**src/rtl/nx_instr_ram_arbiter_pkg.sv**
```systemverilog
// Node-level constants and shared types for the instruction RAM arbiter and
// future node-level arbiters.
package nx_instr_ram_arbiter_pkg;

  // Wide enough to hold 2^RAM_ADDR_W for the populated instruction count.
  localparam int unsigned NODE_PARAM_WIDTH = 16;

  typedef enum logic [1:0] {
    ARB_NONE,
    ARB_CORE,
    ARB_LOAD
  } arb_owner_t;

endpackage

```
**src/rtl/nx_starve_counter.sv**
```systemverilog
// Saturating counter of consecutive lost arbitrations, with a limit flag.
module nx_starve_counter
  import nx_instr_ram_arbiter_pkg::*;
#(
  parameter int unsigned LIMIT = 4
) (
  input  logic i_clk,
  input  logic i_rst,
  input  logic i_inc,
  input  logic i_clr,
  output logic o_at_limit
);

  localparam int unsigned CntW = $clog2(LIMIT + 1);

  logic [CntW-1:0] cnt_d, cnt_q;

  assign o_at_limit = (cnt_q == CntW'(LIMIT));

  always_comb begin
    cnt_d = cnt_q;
    if (i_clr) begin
      cnt_d = '0;
    end else if (i_inc && !o_at_limit) begin
      cnt_d = cnt_q + CntW'(1);
    end
  end

  always_ff @(posedge i_clk) begin
    if (i_rst) begin
      cnt_q <= '0;
    end else begin
      cnt_q <= cnt_d;
    end
  end

endmodule

```
**src/rtl/nx_instr_ram_arbiter.sv**
```systemverilog
// Shares the node's single-port instruction RAM between core fetch (reads) and
// the instruction loader (writes); tracks the populated instruction count.
module nx_instr_ram_arbiter
  import nx_instr_ram_arbiter_pkg::*;
#(
  parameter int unsigned RAM_ADDR_W = 10,
  parameter int unsigned RAM_DATA_W = 32,
  parameter int unsigned MAX_STARVE = 4
) (
  input  logic                        i_clk,
  input  logic                        i_rst,
  input  logic [RAM_ADDR_W-1:0]       i_core_addr,
  input  logic                        i_core_rd_en,
  output logic [RAM_DATA_W-1:0]       o_core_rd_data,
  output logic                        o_core_stall,
  input  logic [RAM_ADDR_W-1:0]       i_load_addr,
  input  logic [RAM_DATA_W-1:0]       i_load_data,
  input  logic                        i_load_valid,
  output logic                        o_load_ready,
  input  logic                        i_clear,
  output logic [NODE_PARAM_WIDTH-1:0] o_populated,
  output logic [RAM_ADDR_W-1:0]       o_ram_addr,
  output logic [RAM_DATA_W-1:0]       o_ram_wr_data,
  output logic                        o_ram_wr_en,
  output logic                        o_ram_rd_en,
  input  logic [RAM_DATA_W-1:0]       i_ram_rd_data
);

  if (NODE_PARAM_WIDTH <= RAM_ADDR_W) begin : gen_bad_width
    $error("NODE_PARAM_WIDTH must exceed RAM_ADDR_W");
  end
  if (MAX_STARVE < 1) begin : gen_bad_starve
    $error("MAX_STARVE must be at least 1");
  end

  arb_owner_t owner;
  logic       core_gnt, load_gnt, starve_limit;

  logic                        core_req_d, core_req_q;
  logic                        core_gnt_d, core_gnt_q;
  logic [NODE_PARAM_WIDTH-1:0] populated_d, populated_q;
  logic [NODE_PARAM_WIDTH-1:0] load_end;
  logic [RAM_ADDR_W-1:0]       ram_addr_d, ram_addr_q;

  // Reset suppresses any grant so no RAM strobe fires in a reset cycle.
  always_comb begin
    owner = ARB_NONE;
    if (!i_rst) begin
      if (i_core_rd_en && (!i_load_valid || starve_limit)) begin
        owner = ARB_CORE;
      end else if (i_load_valid) begin
        owner = ARB_LOAD;
      end
    end
  end

  assign core_gnt = (owner == ARB_CORE);
  assign load_gnt = (owner == ARB_LOAD);

  nx_starve_counter #(
    .LIMIT (MAX_STARVE)
  ) u_starve (
    .i_clk      (i_clk),
    .i_rst      (i_rst),
    .i_inc      (i_core_rd_en && !core_gnt),
    .i_clr      (!i_core_rd_en || core_gnt),
    .o_at_limit (starve_limit)
  );

  always_comb begin
    ram_addr_d = ram_addr_q;
    unique case (owner)
      ARB_CORE: ram_addr_d = i_core_addr;
      ARB_LOAD: ram_addr_d = i_load_addr;
      default:  ram_addr_d = ram_addr_q;
    endcase
  end

  assign o_ram_addr     = ram_addr_d;
  assign o_ram_wr_data  = i_load_data;
  assign o_ram_wr_en    = load_gnt;
  assign o_ram_rd_en    = core_gnt;
  assign o_load_ready   = load_gnt;
  assign o_core_rd_data = i_ram_rd_data;
  assign o_core_stall   = core_req_q && !core_gnt_q;
  assign o_populated    = populated_q;

  assign load_end = NODE_PARAM_WIDTH'(i_load_addr) + NODE_PARAM_WIDTH'(1);

  // Clear wins over a same-cycle write; the write itself still reaches RAM.
  always_comb begin
    core_req_d  = i_core_rd_en;
    core_gnt_d  = core_gnt;
    populated_d = populated_q;
    if (i_clear) begin
      populated_d = '0;
    end else if (load_gnt && (load_end > populated_q)) begin
      populated_d = load_end;
    end
  end

  always_ff @(posedge i_clk) begin
    if (i_rst) begin
      core_req_q  <= 1'b0;
      core_gnt_q  <= 1'b0;
      populated_q <= '0;
      ram_addr_q  <= '0;
    end else begin
      core_req_q  <= core_req_d;
      core_gnt_q  <= core_gnt_d;
      populated_q <= populated_d;
      ram_addr_q  <= ram_addr_d;
    end
  end

endmodule
```
**config.mk**
```make
export PLATFORM = asap7
export DESIGN_NAME = nx_instr_ram_arbiter
export DESIGN_NICKNAME = d
export VERILOG_FILES = /design/src/rtl/nx_instr_ram_arbiter_pkg.sv /design/src/rtl/nx_starve_counter.sv /design/src/rtl/nx_instr_ram_arbiter.sv
export SDC_FILE = /design/constraint.sdc
export NUM_CORES = 1
export LEC_CHECK = 0
export BUFFER_PORTS_ARGS = -buffer_cell BUFx4_ASAP7_75t_R
export CAP_MARGIN = 20
export CORE_UTILIZATION = 40
export CORNER = WC
export DETAILED_ROUTE_END_ITERATION = 6
export PLACE_DENSITY = 0.76
export SYNTH_ARGS = -nofsm -noshare
export SYNTH_HDL_FRONTEND = slang
export SYNTH_SLANG_ARGS = --single-unit
export TNS_END_PERCENT = 5
```
**constraint.sdc**
```tcl
# times in ps, capacitances in fF
create_clock -name i_clk -period 790 [get_ports i_clk]
set_clock_uncertainty 20 [all_clocks]
set_input_delay 0 -clock i_clk [delete_from_list [all_inputs] [get_ports i_clk]]
set_output_delay 0 -clock i_clk [all_outputs]
set_load 5 [all_outputs]
```
Yosys cells after proc, flatten, opt, wreduce, memory -nomap -nowiden
Cells that the tools add are included.
W data, S select, Z words.
{ "totals": {"reg_bits": 31, "input_bits": 89, "output_inout_bits": 94, "word_cells": 29} }
{ "op_classes": {"addsub": 2, "n_lt_le_gt_ge": 1, "eq_ne": 3, "n_mux": 4, "reduce_logical": 14} }
{ "op_table": {"columns": ["operator", "n"], "rows": [
  ["$pmux W10 S2", 1],
  ["$gt A11 B16 Y1", 1],
  ["$add A10 B1 Y11 const B", 1],
  ["$mux W2", 3],
  ["$logic_and A1 B1 Y1", 5],
  ["$logic_not A1 Y1", 5],
  ["$reduce_or A2 Y1", 2],
  ["$add A3 B1 Y3 const B", 1],
  ["$eq A3 B3 Y1 const B", 1],
  ["$eq A2 B1 Y1 const B", 1],
  ["$eq A2 B2 Y1 const B", 1],
  ["$logic_or A1 B1 Y1", 2]
]} }

Logic depth before layout (Yosys ltp)
Gate-level depths: netlist (run 1).
{ "logic_depth": {"depth_word": 9, "mapped_depth": 11, "mapped_depth_nobuf": 8} }

Cells and area by module
From an unflattened synthesis (run 1), not the netlist that was laid out.
{ "hier_totals": {"hier_cells": 310, "hier_area_um2": 34.292} }
{ "by_module_without_submodules": {"columns": ["mod", "instances", "cells_each", "area_per_inst_um2", "seq_area_each_um2"], "rows": [
  ["nx_instr_ram_arbiter", 1, 292, 32.134, 6.707],
  ["nx_starve_counter", 1, 18, 2.158, 0.875]
]} }

Worst setup path before layout (run 1)
Ideal clock, no wire load.
{ "synth_timing": {"kind": "flip-flop to flip-flop", "from": "reg populated_q[7], in the netlist o_populated[7]", "to": "reg populated_q[10], in the netlist o_populated[10]", "setup_ps": 8.2, "arrival_ps": 537.4, "required_ps": 761.8, "setup_slack_ps": 224.4, "stages_incl_launch_ff": 11, "n_path_buf": 2, "period_less_slack_ps": 565.6, "path_cell_list": "DFFHQNx1 INVx1 AND5x2 AOI21x1 OA211x2 OA211x2 AO31x2 AO21x1 BUFx6f AO32x1 BUFx3"} }
{ "synth_via": {"elab_chain_cells": 2} }
{ "synth_lines": {"columns": ["element", "line_no", "source"], "rows": [
  ["from (decl)", "nx_instr_ram_arbiter.sv:41", "logic [NODE_PARAM_WIDTH-1:0] populated_d, populated_q;"],
  ["from (signal assigned)", "nx_instr_ram_arbiter.sv:111", "populated_q <= populated_d;"],
  ["$gt A11 B16 Y1", "nx_instr_ram_arbiter.sv:97", "end else if (load_gnt && (load_end > populated_q)) begin"],
  ["$logic_and A1 B1 Y1", "nx_instr_ram_arbiter.sv:97", null]
]} }
Every way passes these cells.
A chain may end at the register's enable or synchronous reset.

Final worst setup path (run 1)
{ "layout_timing": {"from": "reg populated_q[6], in the netlist o_populated[6]", "to": "reg populated_q[2], in the netlist o_populated[2]"} }
Same word-level chain as after synthesis.

==> results.cfg, run 1 <==
[critical_path]
crit_fanout = 10
critPathBufInv = 1
path_class = flip-flop to flip-flop
max_stage_delay_ps = 129
worstPathRequired_ps = 859
worstSetupEndpointType = flip-flop
cpMostUsedCell = OA211x2
slowest_stage = DFFHQNx1
arrival_ps = 656
cp_top_family = compound AO/OA/AOI/OAI gates
critPathLaunchType = flip-flop
worstPathCellList = AND2x2 -> XNOR2x2 -> AOI21x1 -> OA211x2 -> OA211x2 -> NOR2x1 -> AO21x1 -> AOI211x1 -> BUFx2

[placed_design]
place_congestion = 0.532
port_buffers = 49
dpl.hpwl_um = 530

[sta]
clock.fmax_mhz = 1700
maxSlewHeadroom_pct = 38.8
tns_ps = 0
worst_slew_pin_slew_ps = 196
finalSetupViolations = 0
finalHoldViolCount = 0
fin_crit_sh_pct = 74.4
report.final.slew_viol_count = 0
rsz0062_at_grt = false
fin_crit_ps = 588

[detailed_routing]
drtIter0Drc = 54
first_pass_iters = 4
routed_via_density = 6.53
vias = 2848
wire_per_inst_um = 1.92
antenna_left = 0
route.detailed.drc = 0
routed_wl_um = 838

[yosys]
netlist_instances = 308
avgSynthCellArea_um2 = 0.114
synth_largest_area_cell = DFFHQNx1
yosys-top-cells-count = BUFx2 (91), AND2x2 (27), DFFHQNx1 (26), INVx1 (25), NOR2x1 (19)
ys_async_sr_fraction_pct = 0
ys_seq_area_share_pct = 21.6
yosys.area_share.adder_pct = 0.373
synth_top_area_share_pct = 21.6
yosys.area_share.simple_pct = 22.7
synth_most_common_cell = BUFx2
synth-main-ff-cell = DFFHQNx1
syn-cell-area_um2 = 35.1
synthDistinctLibCells = 42
synth_compound_area_share_pct = 25.4
synth_seq_cells = 26
synth_comb_area_leader = compound AO/OA/AOI/OAI gates
ys_warn_count = 1
synth_area_leaders = DFFHQNx1 (22%), BUFx2 (19%), AND2x2 (6.7%)
synth_xor_area_share_pct = 5.02

[final_layout]
diodes = 0
area_delta_synth_final_pct = 20.7
layout-drive-gt1-share_pct = 60.6
num-nets-final = 458

[floorplanning]
die_w_um = 11.4
core-area_um2 = 85.8
row_count = 34
fp.dieArea_um2 = 129
top_level_ports = 183
die-height_um = 11.4
start_util_pct = 41.0

[global_routing]
grt_max_degree = 15
grt_remaining_overflow = 0
grt_pass1_vias = 2979
grt_pass1_wl_mm = 1.28
grt_use_total_pct = 7.58

[pwr]
vdd_drop_max_mv = 0.588
p_total_mw = 0.0881
p_leak_nw = 537
power_density_mw_per_mm2 = 2080

[clocking]
cts_tree = built
cts_buffer_depth = 2
clkSlewWorstSetupHoldPaths_ps = 71
cts_sinks = 26
h-tree-depth = 1
postCtsSetupRepairBufs = 0
clk_latency_ps = 77
cts_buffers = 3
cts-root-buf = BUFx2

[job]
cap_violations = 0

[status]
outcome = finished, final reports clean

[worst_hold_path]
hold_class = primary input to flip-flop
## repair_timing
item	CTS	global route
hold endpoints to repair	90	2
gates resized for setup	0	0
endpoints found under the setup margin	0	0
hold buffers	99	2
## layout by cell type (no fill, tap or decap), types with 2 or more instances in the layout
master	count
OA21x2	8
AND3x1	8
XNOR2x2	6
XOR2x2	5
AO31x2	2
NOR2x1	19
OR3x1	3
AOI21x1	3
NAND3x1	4
NOR3x1	2
AND2x2	27
OA211x2	7
AO32x1	2
AOI211x1	3
AOI221x1	9
AND5x2	2
TIELOx1	5
AO21x1	13
OAI21x1	4
OR2x2	3
AO221x1	9
BUFx2	104
BUFx4	49
AND4x2	3
AND4x1	3
AO22x1	2
INVx1	25
DFFHQNx1	26
## worst min-delay path: cells and delay by family
kind	cells	cell delay, ps
AOI/OAI and AO/OA	1	27
buffers and inverters	2	53
and+or+nand+nor	1	49
## path summary, 6_finish.rpt
kind	from	endpoint	slack (ps)	cells past startpoint
hold / removal	i_rst	o_populated[1]	2	4
hold reg to reg	o_populated[8]	o_populated[8]	84	1
setup reg to reg	o_populated[6]	o_populated[2]	202	9
setup / recovery	o_populated[6]	o_populated[2]	202	9
## per-layer routing
| layer | track usage, % | wire (um) | part of all wire (%) | up-vias |
|---|---|---|---|---|
| M6 | 0 | 0 | 0 | 0 |
| M7 | 0 | 0 | 0 | - |
| M3 | 14.6 | 367 | 44 | 287 |
| M2 | 14.7 | 259 | 31 | 1378 |
| M4 | 4.41 | 127 | 15 | 101 |
| M5 | 3.61 | 83 | 9.9 | 0 |
| M1 | - | - | - | 1082 |
## power by group
part	total, mW	switching, mW	internal (mW)
Sequential	0.0334	0.00112	0.0322
Combinational	0.0404	0.0226	0.0173
Clock	0.0143	0.00940	0.00487
Total	0.0881	0.0331	0.0544
## registers in the layout, summed over array words and instances (netlist names)
name,flops
core_req_q,1
ram_addr_q,10
core_gnt_q,1
u_starve.cnt_q,3
o_populated,11
## cell families after synthesis
group	Yosys count
buf+inv	124
simple gates	79
compound gates	66
flops	26
xor+xnor	11
fa+ha+maj	1
other cells	1
## through the flow
| stage | hold slack, ps | utilization [%] | area (um2) | setup WS, ps | cells |
|---|---|---|---|---|---|
| 4_1_cts | 2.99 | 49.3 | 42.3 | 204 | 434 |
| 3_3_place_gp | -19.9 | 40.5 | 34.7 | 248 | 331 |
| 5_1_grt | 3.51 | 49.5 | 42.4 | 184 | 436 |
| 2_1_floorplan | -5.66 | - | 35.3 | 224 | 312 |
| 3_5_place_dp | -19.9 | 40.5 | 34.7 | 241 | 331 |
| 6_report | 1.76 | 49.5 | 42.4 | 202 | 436 |
## area by class of cell
class / count / area [um2]
Clock buffer: 4 / 0.335
Fill cell: 437 / 43.3
Inverter: 26 / 1.15
Multi-Input combinational cell: 157 / 18.8
Sequential cell: 26 / 7.58
Tap cell: 68 / 1.98
Tie cell: 5 / 0.219
Timing Repair Buffer: 150 / 12.4
(Power assumes the default switching activity.)
==> run 2: changes to the inputs <==
--- a/config.mk
+++ b/config.mk
@@ -10,7 +10,7 @@
 export CORE_UTILIZATION = 40
 export CORNER = WC
 export DETAILED_ROUTE_END_ITERATION = 6
-export PLACE_DENSITY = 0.76
+export PLACE_DENSITY = 0.79
 export SYNTH_ARGS = -nofsm -noshare
 export SYNTH_HDL_FRONTEND = slang
 export SYNTH_SLANG_ARGS = --single-unit
==> constraint.sdc (replaced) <==
# times in ps, capacitances in fF
create_clock -name i_clk -period 474 [get_ports i_clk]
set_clock_uncertainty 20 [all_clocks]
set_input_delay 0 -clock i_clk [delete_from_list [all_inputs] [get_ports i_clk]]
set_output_delay 0 -clock i_clk [all_outputs]
set_load 5 [all_outputs]
==> results.cfg, run 2 (synthesis gave the netlist of run 1 again) <==
[detailed_routing]
antenna_left = 0
drtIter0Drc = 89
dr_wl_m4_um = 141
wl_m2_um = 270
vias = 2964
routed_wl_um = 885
dr_wl_m3_um = 396
routed_via_density = 6.27
wire_per_inst_um = 1.87
first_pass_iters = 4
route.detailed.drc = 0

[placed_design]
placed_cell_area_um2 = 38.2
place_congestion = 0.552
port_buffers = 49
dpl.hpwl_um = 597

[floorplanning]
die-height_um = 11.4
die_w_um = 11.4
row_count = 34
start_util_pct = 41.0
core-area_um2 = 85.8
fp.dieArea_um2 = 129
top_level_ports = 183

[critical_path]
rrSetupSlack_ps = -24
worstSetupEndpointType = flip-flop
critPathLaunchType = flip-flop
worstPathRequired_ps = 515
crit_fanout = 4
path_class = flip-flop to flip-flop
arrival_ps = 538

[sta]
finalHoldViolCount = 0
maxSlewHeadroom_pct = 59.5
fin_ws_ps = -23.6
report.final.slew_viol_count = 0
fin_crit_sh_pct = 105
fin_hold_ws_ps = 2.86
fin_crit_ps = 498
finalSetupViolations = 13
clock.fmax_mhz = 2010
worst_slew_pin_slew_ps = 130
rsz0062_at_grt = true

[final_layout]
final_common_cell = BUFx2
regArea_um2 = 7.58
largest_reg_flops = 11
final_area_um2 = 45.7
fillers = 424
multi_input_area_um2 = 18.9
mostFrequentLayoutCells = BUFx2 (133), BUFx4 (46), AND2x2 (27)
area_delta_synth_final_pct = 29.9
diodes = 0
layout-drive-gt1-share_pct = 65.2
num-nets-final = 495
utilization_pct = 53.2

[status]
outcome = finished, violations left
violations = setup timing

[pwr]
p_leak_nw = 606
vdd_drop_max_mv = 1.28
power_density_mw_per_mm2 = 3270
p_total_mw = 0.149

[clocking]
clkSlewWorstSetupHoldPaths_ps = 70
cts_buffer_depth = 2
cts-root-buf = BUFx2
h-tree-depth = 1
cts_sinks = 26
clk_latency_ps = 76
cts_tree = built
cts_buffers = 3

[job]
cap_violations = 0

[global_routing]
grt_pass1_vias = 3126
grt_max_degree = 16
grt_pass1_wl_mm = 1.32
grt_remaining_overflow = 0
grt_use_total_pct = 7.81

[worst_hold_path]
hold_class = primary input to flip-flop
-- run 2: metrics by stage --
stage	TNS [ps]	instances	setup WS, ps
2_1_floorplan	-450	312	-68.1
3_3_place_gp	-234	375	-23.2
3_5_place_dp	-307	375	-29.3
4_1_cts	-223	470	-23.4
5_1_grt	-447	473	-33.5
6_report	-230	473	-23.6
-- run 2: layer usage --
layer,vias up,track usage (%),part of all wire [%]
M7,-,0,0
M5,0,3.38,8.7
M2,1435,15.0,31
M6,0,0,0
M3,274,15.1,45
M4,99,4.95,16
M1,1156,-,-
-- run 2: what timing repair did --
item / CTS / global route
gates resized for setup: 5 / 7
setup buffers: 0 / 0
setup endpoints to repair: 21 / 21
hold buffers: 91 / 3
hold endpoints to repair: 90 / 3
pin swaps: 5 / 7
-- run 2: final timing paths --
path	startpoint	endpoint	depth (start not counted)
worst max-delay path	o_populated[5]	o_populated[3]	9
worst min-delay path	i_rst	o_populated[8]	4
worst max register to register	o_populated[5]	o_populated[3]	9
worst min register to register	o_populated[8]	o_populated[8]	1
-- run 2: critical path, cell delays in order (launching register included) --
cell	delay, ps
DFFHQNx1	97
XNOR2x2	66
AND2x2	32
OR3x1	46
AND4x1	31
OA211x2	60
AO31x2	33
AO21x1	37
BUFx3	38
AOI221x1	23
-- run 2: cell type report --
class / instances / area share (%)
Multi-Input combinational cell: 157 / 41.5
Clock buffer: 3 / 0.479
Timing Repair Buffer: 187 / 33.9
Inverter: 26 / 2.56
Clock inverter: 1 / 0.160
Tie cell: 5 / 0.479
Sequential cell: 26 / 16.6
Tap cell: 68 / 4.34
-- run 2: power by group --
group	switching, mW	total (mW)	internal [mW]
Clock	0.0158	0.0217	0.00594
Sequential	0.00140	0.0551	0.0537
Combinational	0.0394	0.0723	0.0324
Total	0.0566	0.149	0.0920
==> run 3: changes to the inputs <==
--- a/config.mk
+++ b/config.mk
@@ -10,7 +10,8 @@
 export CORE_UTILIZATION = 40
 export CORNER = WC
 export DETAILED_ROUTE_END_ITERATION = 6
-export PLACE_DENSITY = 0.79
+export PLACE_DENSITY = 0.76
+export RECOVER_POWER = 25
 export SYNTH_ARGS = -nofsm -noshare
 export SYNTH_HDL_FRONTEND = slang
 export SYNTH_SLANG_ARGS = --single-unit
==> constraint.sdc (replaced) <==
# times in ps, capacitances in fF
create_clock -name i_clk -period 460 [get_ports i_clk]
set_clock_uncertainty 20 [all_clocks]
set_input_delay 0 -clock i_clk [delete_from_list [all_inputs] [get_ports i_clk]]
set_output_delay 0 -clock i_clk [all_outputs]
set_load 5 [all_outputs]
==> results.cfg, run 3 (synthesis gave the netlist of run 1 again) <==
[status]
outcome = finished, violations left
violations = setup timing

[critical_path]
max_stage_delay_ps = 97
arrival_ps = 541
path_class = flip-flop to flip-flop
cp_top_family = simple AND/OR/NAND/NOR gates
critPathLaunchType = flip-flop
worstSetupEndpointType = flip-flop
slowest_stage = DFFHQNx1
worstPathRequired_ps = 494
worstPathCellList = XNOR2x2 -> AND2x2 -> OR3x1 -> AND4x1 -> BUFx3 -> AND4x2 -> AO211x2 -> AO21x1 -> BUFx6f -> AOI221x1
critPathBufInv = 2
crit_fanout = 6

[pwr]
p_leak_nw = 639
vdd_drop_max_mv = 1.20
power_density_mw_per_mm2 = 3330

[final_layout]
mostFrequentLayoutCells = BUFx2 (140), BUFx4 (40), AND2x2 (27)
layout-drive-gt1-share_pct = 65.9
largest_reg_flops = 11
diodes = 0
area_delta_synth_final_pct = 33.4
num-nets-final = 507
final_common_cell = BUFx2
fillers = 451
multi_input_area_um2 = 18.9
final_cells = 485
regArea_um2 = 7.58

[detailed_routing]
wl_m2_um = 266
dr_wl_m4_um = 133
antenna_left = 0
routed_wl_um = 885
first_pass_iters = 4
dr_wl_m3_um = 393
wire_per_inst_um = 1.82
drtIter0Drc = 31
routed_via_density = 6.21
routed.top_layer = M5
vias = 3012
route.detailed.drc = 0

[sta]
maxSlewHeadroom_pct = 61.7
finalHoldViolCount = 0
fin_hold_ws_ps = 3.28
fin_crit_ps = 507
report.final.slew_viol_count = 0
rsz0062_at_grt = true
fin_ws_ps = -47.0
finalSetupViolations = 16
clock.fmax_mhz = 1970
worst_slew_pin_slew_ps = 123
fin_crit_sh_pct = 110

[clocking]
clkSlewWorstSetupHoldPaths_ps = 73
cts-root-buf = BUFx2
h-tree-depth = 1
clk_latency_ps = 78
cts_sinks = 26
cts_tree = built
cts_buffer_depth = 2
cts_buffers = 3

[global_routing]
grt_pass1_wl_mm = 1.34
grt_max_degree = 16
grt_remaining_overflow = 0
grt_use_total_pct = 7.97
grt_pass1_vias = 3193

[floorplanning]
fp.dieArea_um2 = 129
row_count = 34
top_level_ports = 183
die_w_um = 11.4
die-height_um = 11.4
core-area_um2 = 85.8
start_util_pct = 41.0

[placed_design]
place_inst = 390
dpl.hpwl_um = 598
place_congestion = 0.562
port_buffers = 49

[job]
cap_violations = 0

[worst_hold_path]
hold_class = primary input to flip-flop
==> run 3: changes by cell type in the layout (fill, tap and decap cells not counted), sizes merged <==
cell,previous run,this run
BUF,190,202
==> run 3: path summary, 6_finish.rpt <==
| kind | from | endpoint | slack, ps | cells past startpoint |
|---|---|---|---|---|
| hold / removal | i_core_addr[5] | ram_addr_q[5] | 3 | 4 |
| setup reg to reg | o_populated[5] | o_populated[6] | -47 | 10 |
| setup / recovery | o_populated[5] | o_populated[6] | -47 | 10 |
| hold reg to reg | o_populated[8] | o_populated[8] | 84 | 1 |
==> run 3: worst register-to-register path, stage delays in order (launching register included) <==
cell and delay [ps]:
DFFHQNx1 97, XNOR2x2 65, AND2x2 33, OR3x1 44, AND4x1 28, BUFx3 29
AND4x2 26, AO211x2 37, AO21x1 44, BUFx6f 36, AOI221x1 24
==> run 3: area by class of cell <==
type                    instances  area share [%]
inverters                      26            2.49
flip-flops and latches         26            16.2
well taps                      68            4.23
clock inverters                 1           0.155
repair buffers                199            35.8
multi-input cells             157            40.2
clock buffers                   3           0.466
tie cells                       5           0.466
==> run 3: layer usage <==
metal	vias to the layer above	track usage [%]
M1	1180	-
M2	1457	15.3
M3	274	15.5
M4	101	4.38
M5	0	4.01
M6	0	0
M7	-	0
==> run 3: power breakdown <==
| group | leakage (nW) | internal (mW) | switching, mW |
|---|---|---|---|
| registers | 68.7 | 0.0553 | 0.00142 |
| logic | 566 | 0.0352 | 0.0410 |
| clock network | 3.89 | 0.00611 | 0.0163 |
==> run 3: metrics by stage <==
| step | TNS [ps] | cell area [um2] | util, % | power [mW] | setup slack (ps) |
|---|---|---|---|---|---|
| after floorplan | -604 | 35.3 | - | 0.115 | -82.1 |
| after global placement | -351 | 39.5 | 46.0 | 0.110 | -33.1 |
| after detailed placement | -389 | 39.5 | 46.0 | 0.110 | -38.2 |
| after CTS | -502 | 46.7 | 54.5 | 0.156 | -48.4 |
| after global routing | -784 | 46.9 | 54.7 | 0.161 | -61.1 |
| final | -453 | 46.9 | 54.7 | 0.156 | -47.0 |
==> run 3: timing repair <==
item	in CTS	in global routing
endpoints found under the setup margin	21	21
resized for setup	16	5
setup buffers	1	0
hold buffers	90	0
pin swaps	13	6
endpoints found under the hold margin	90	0
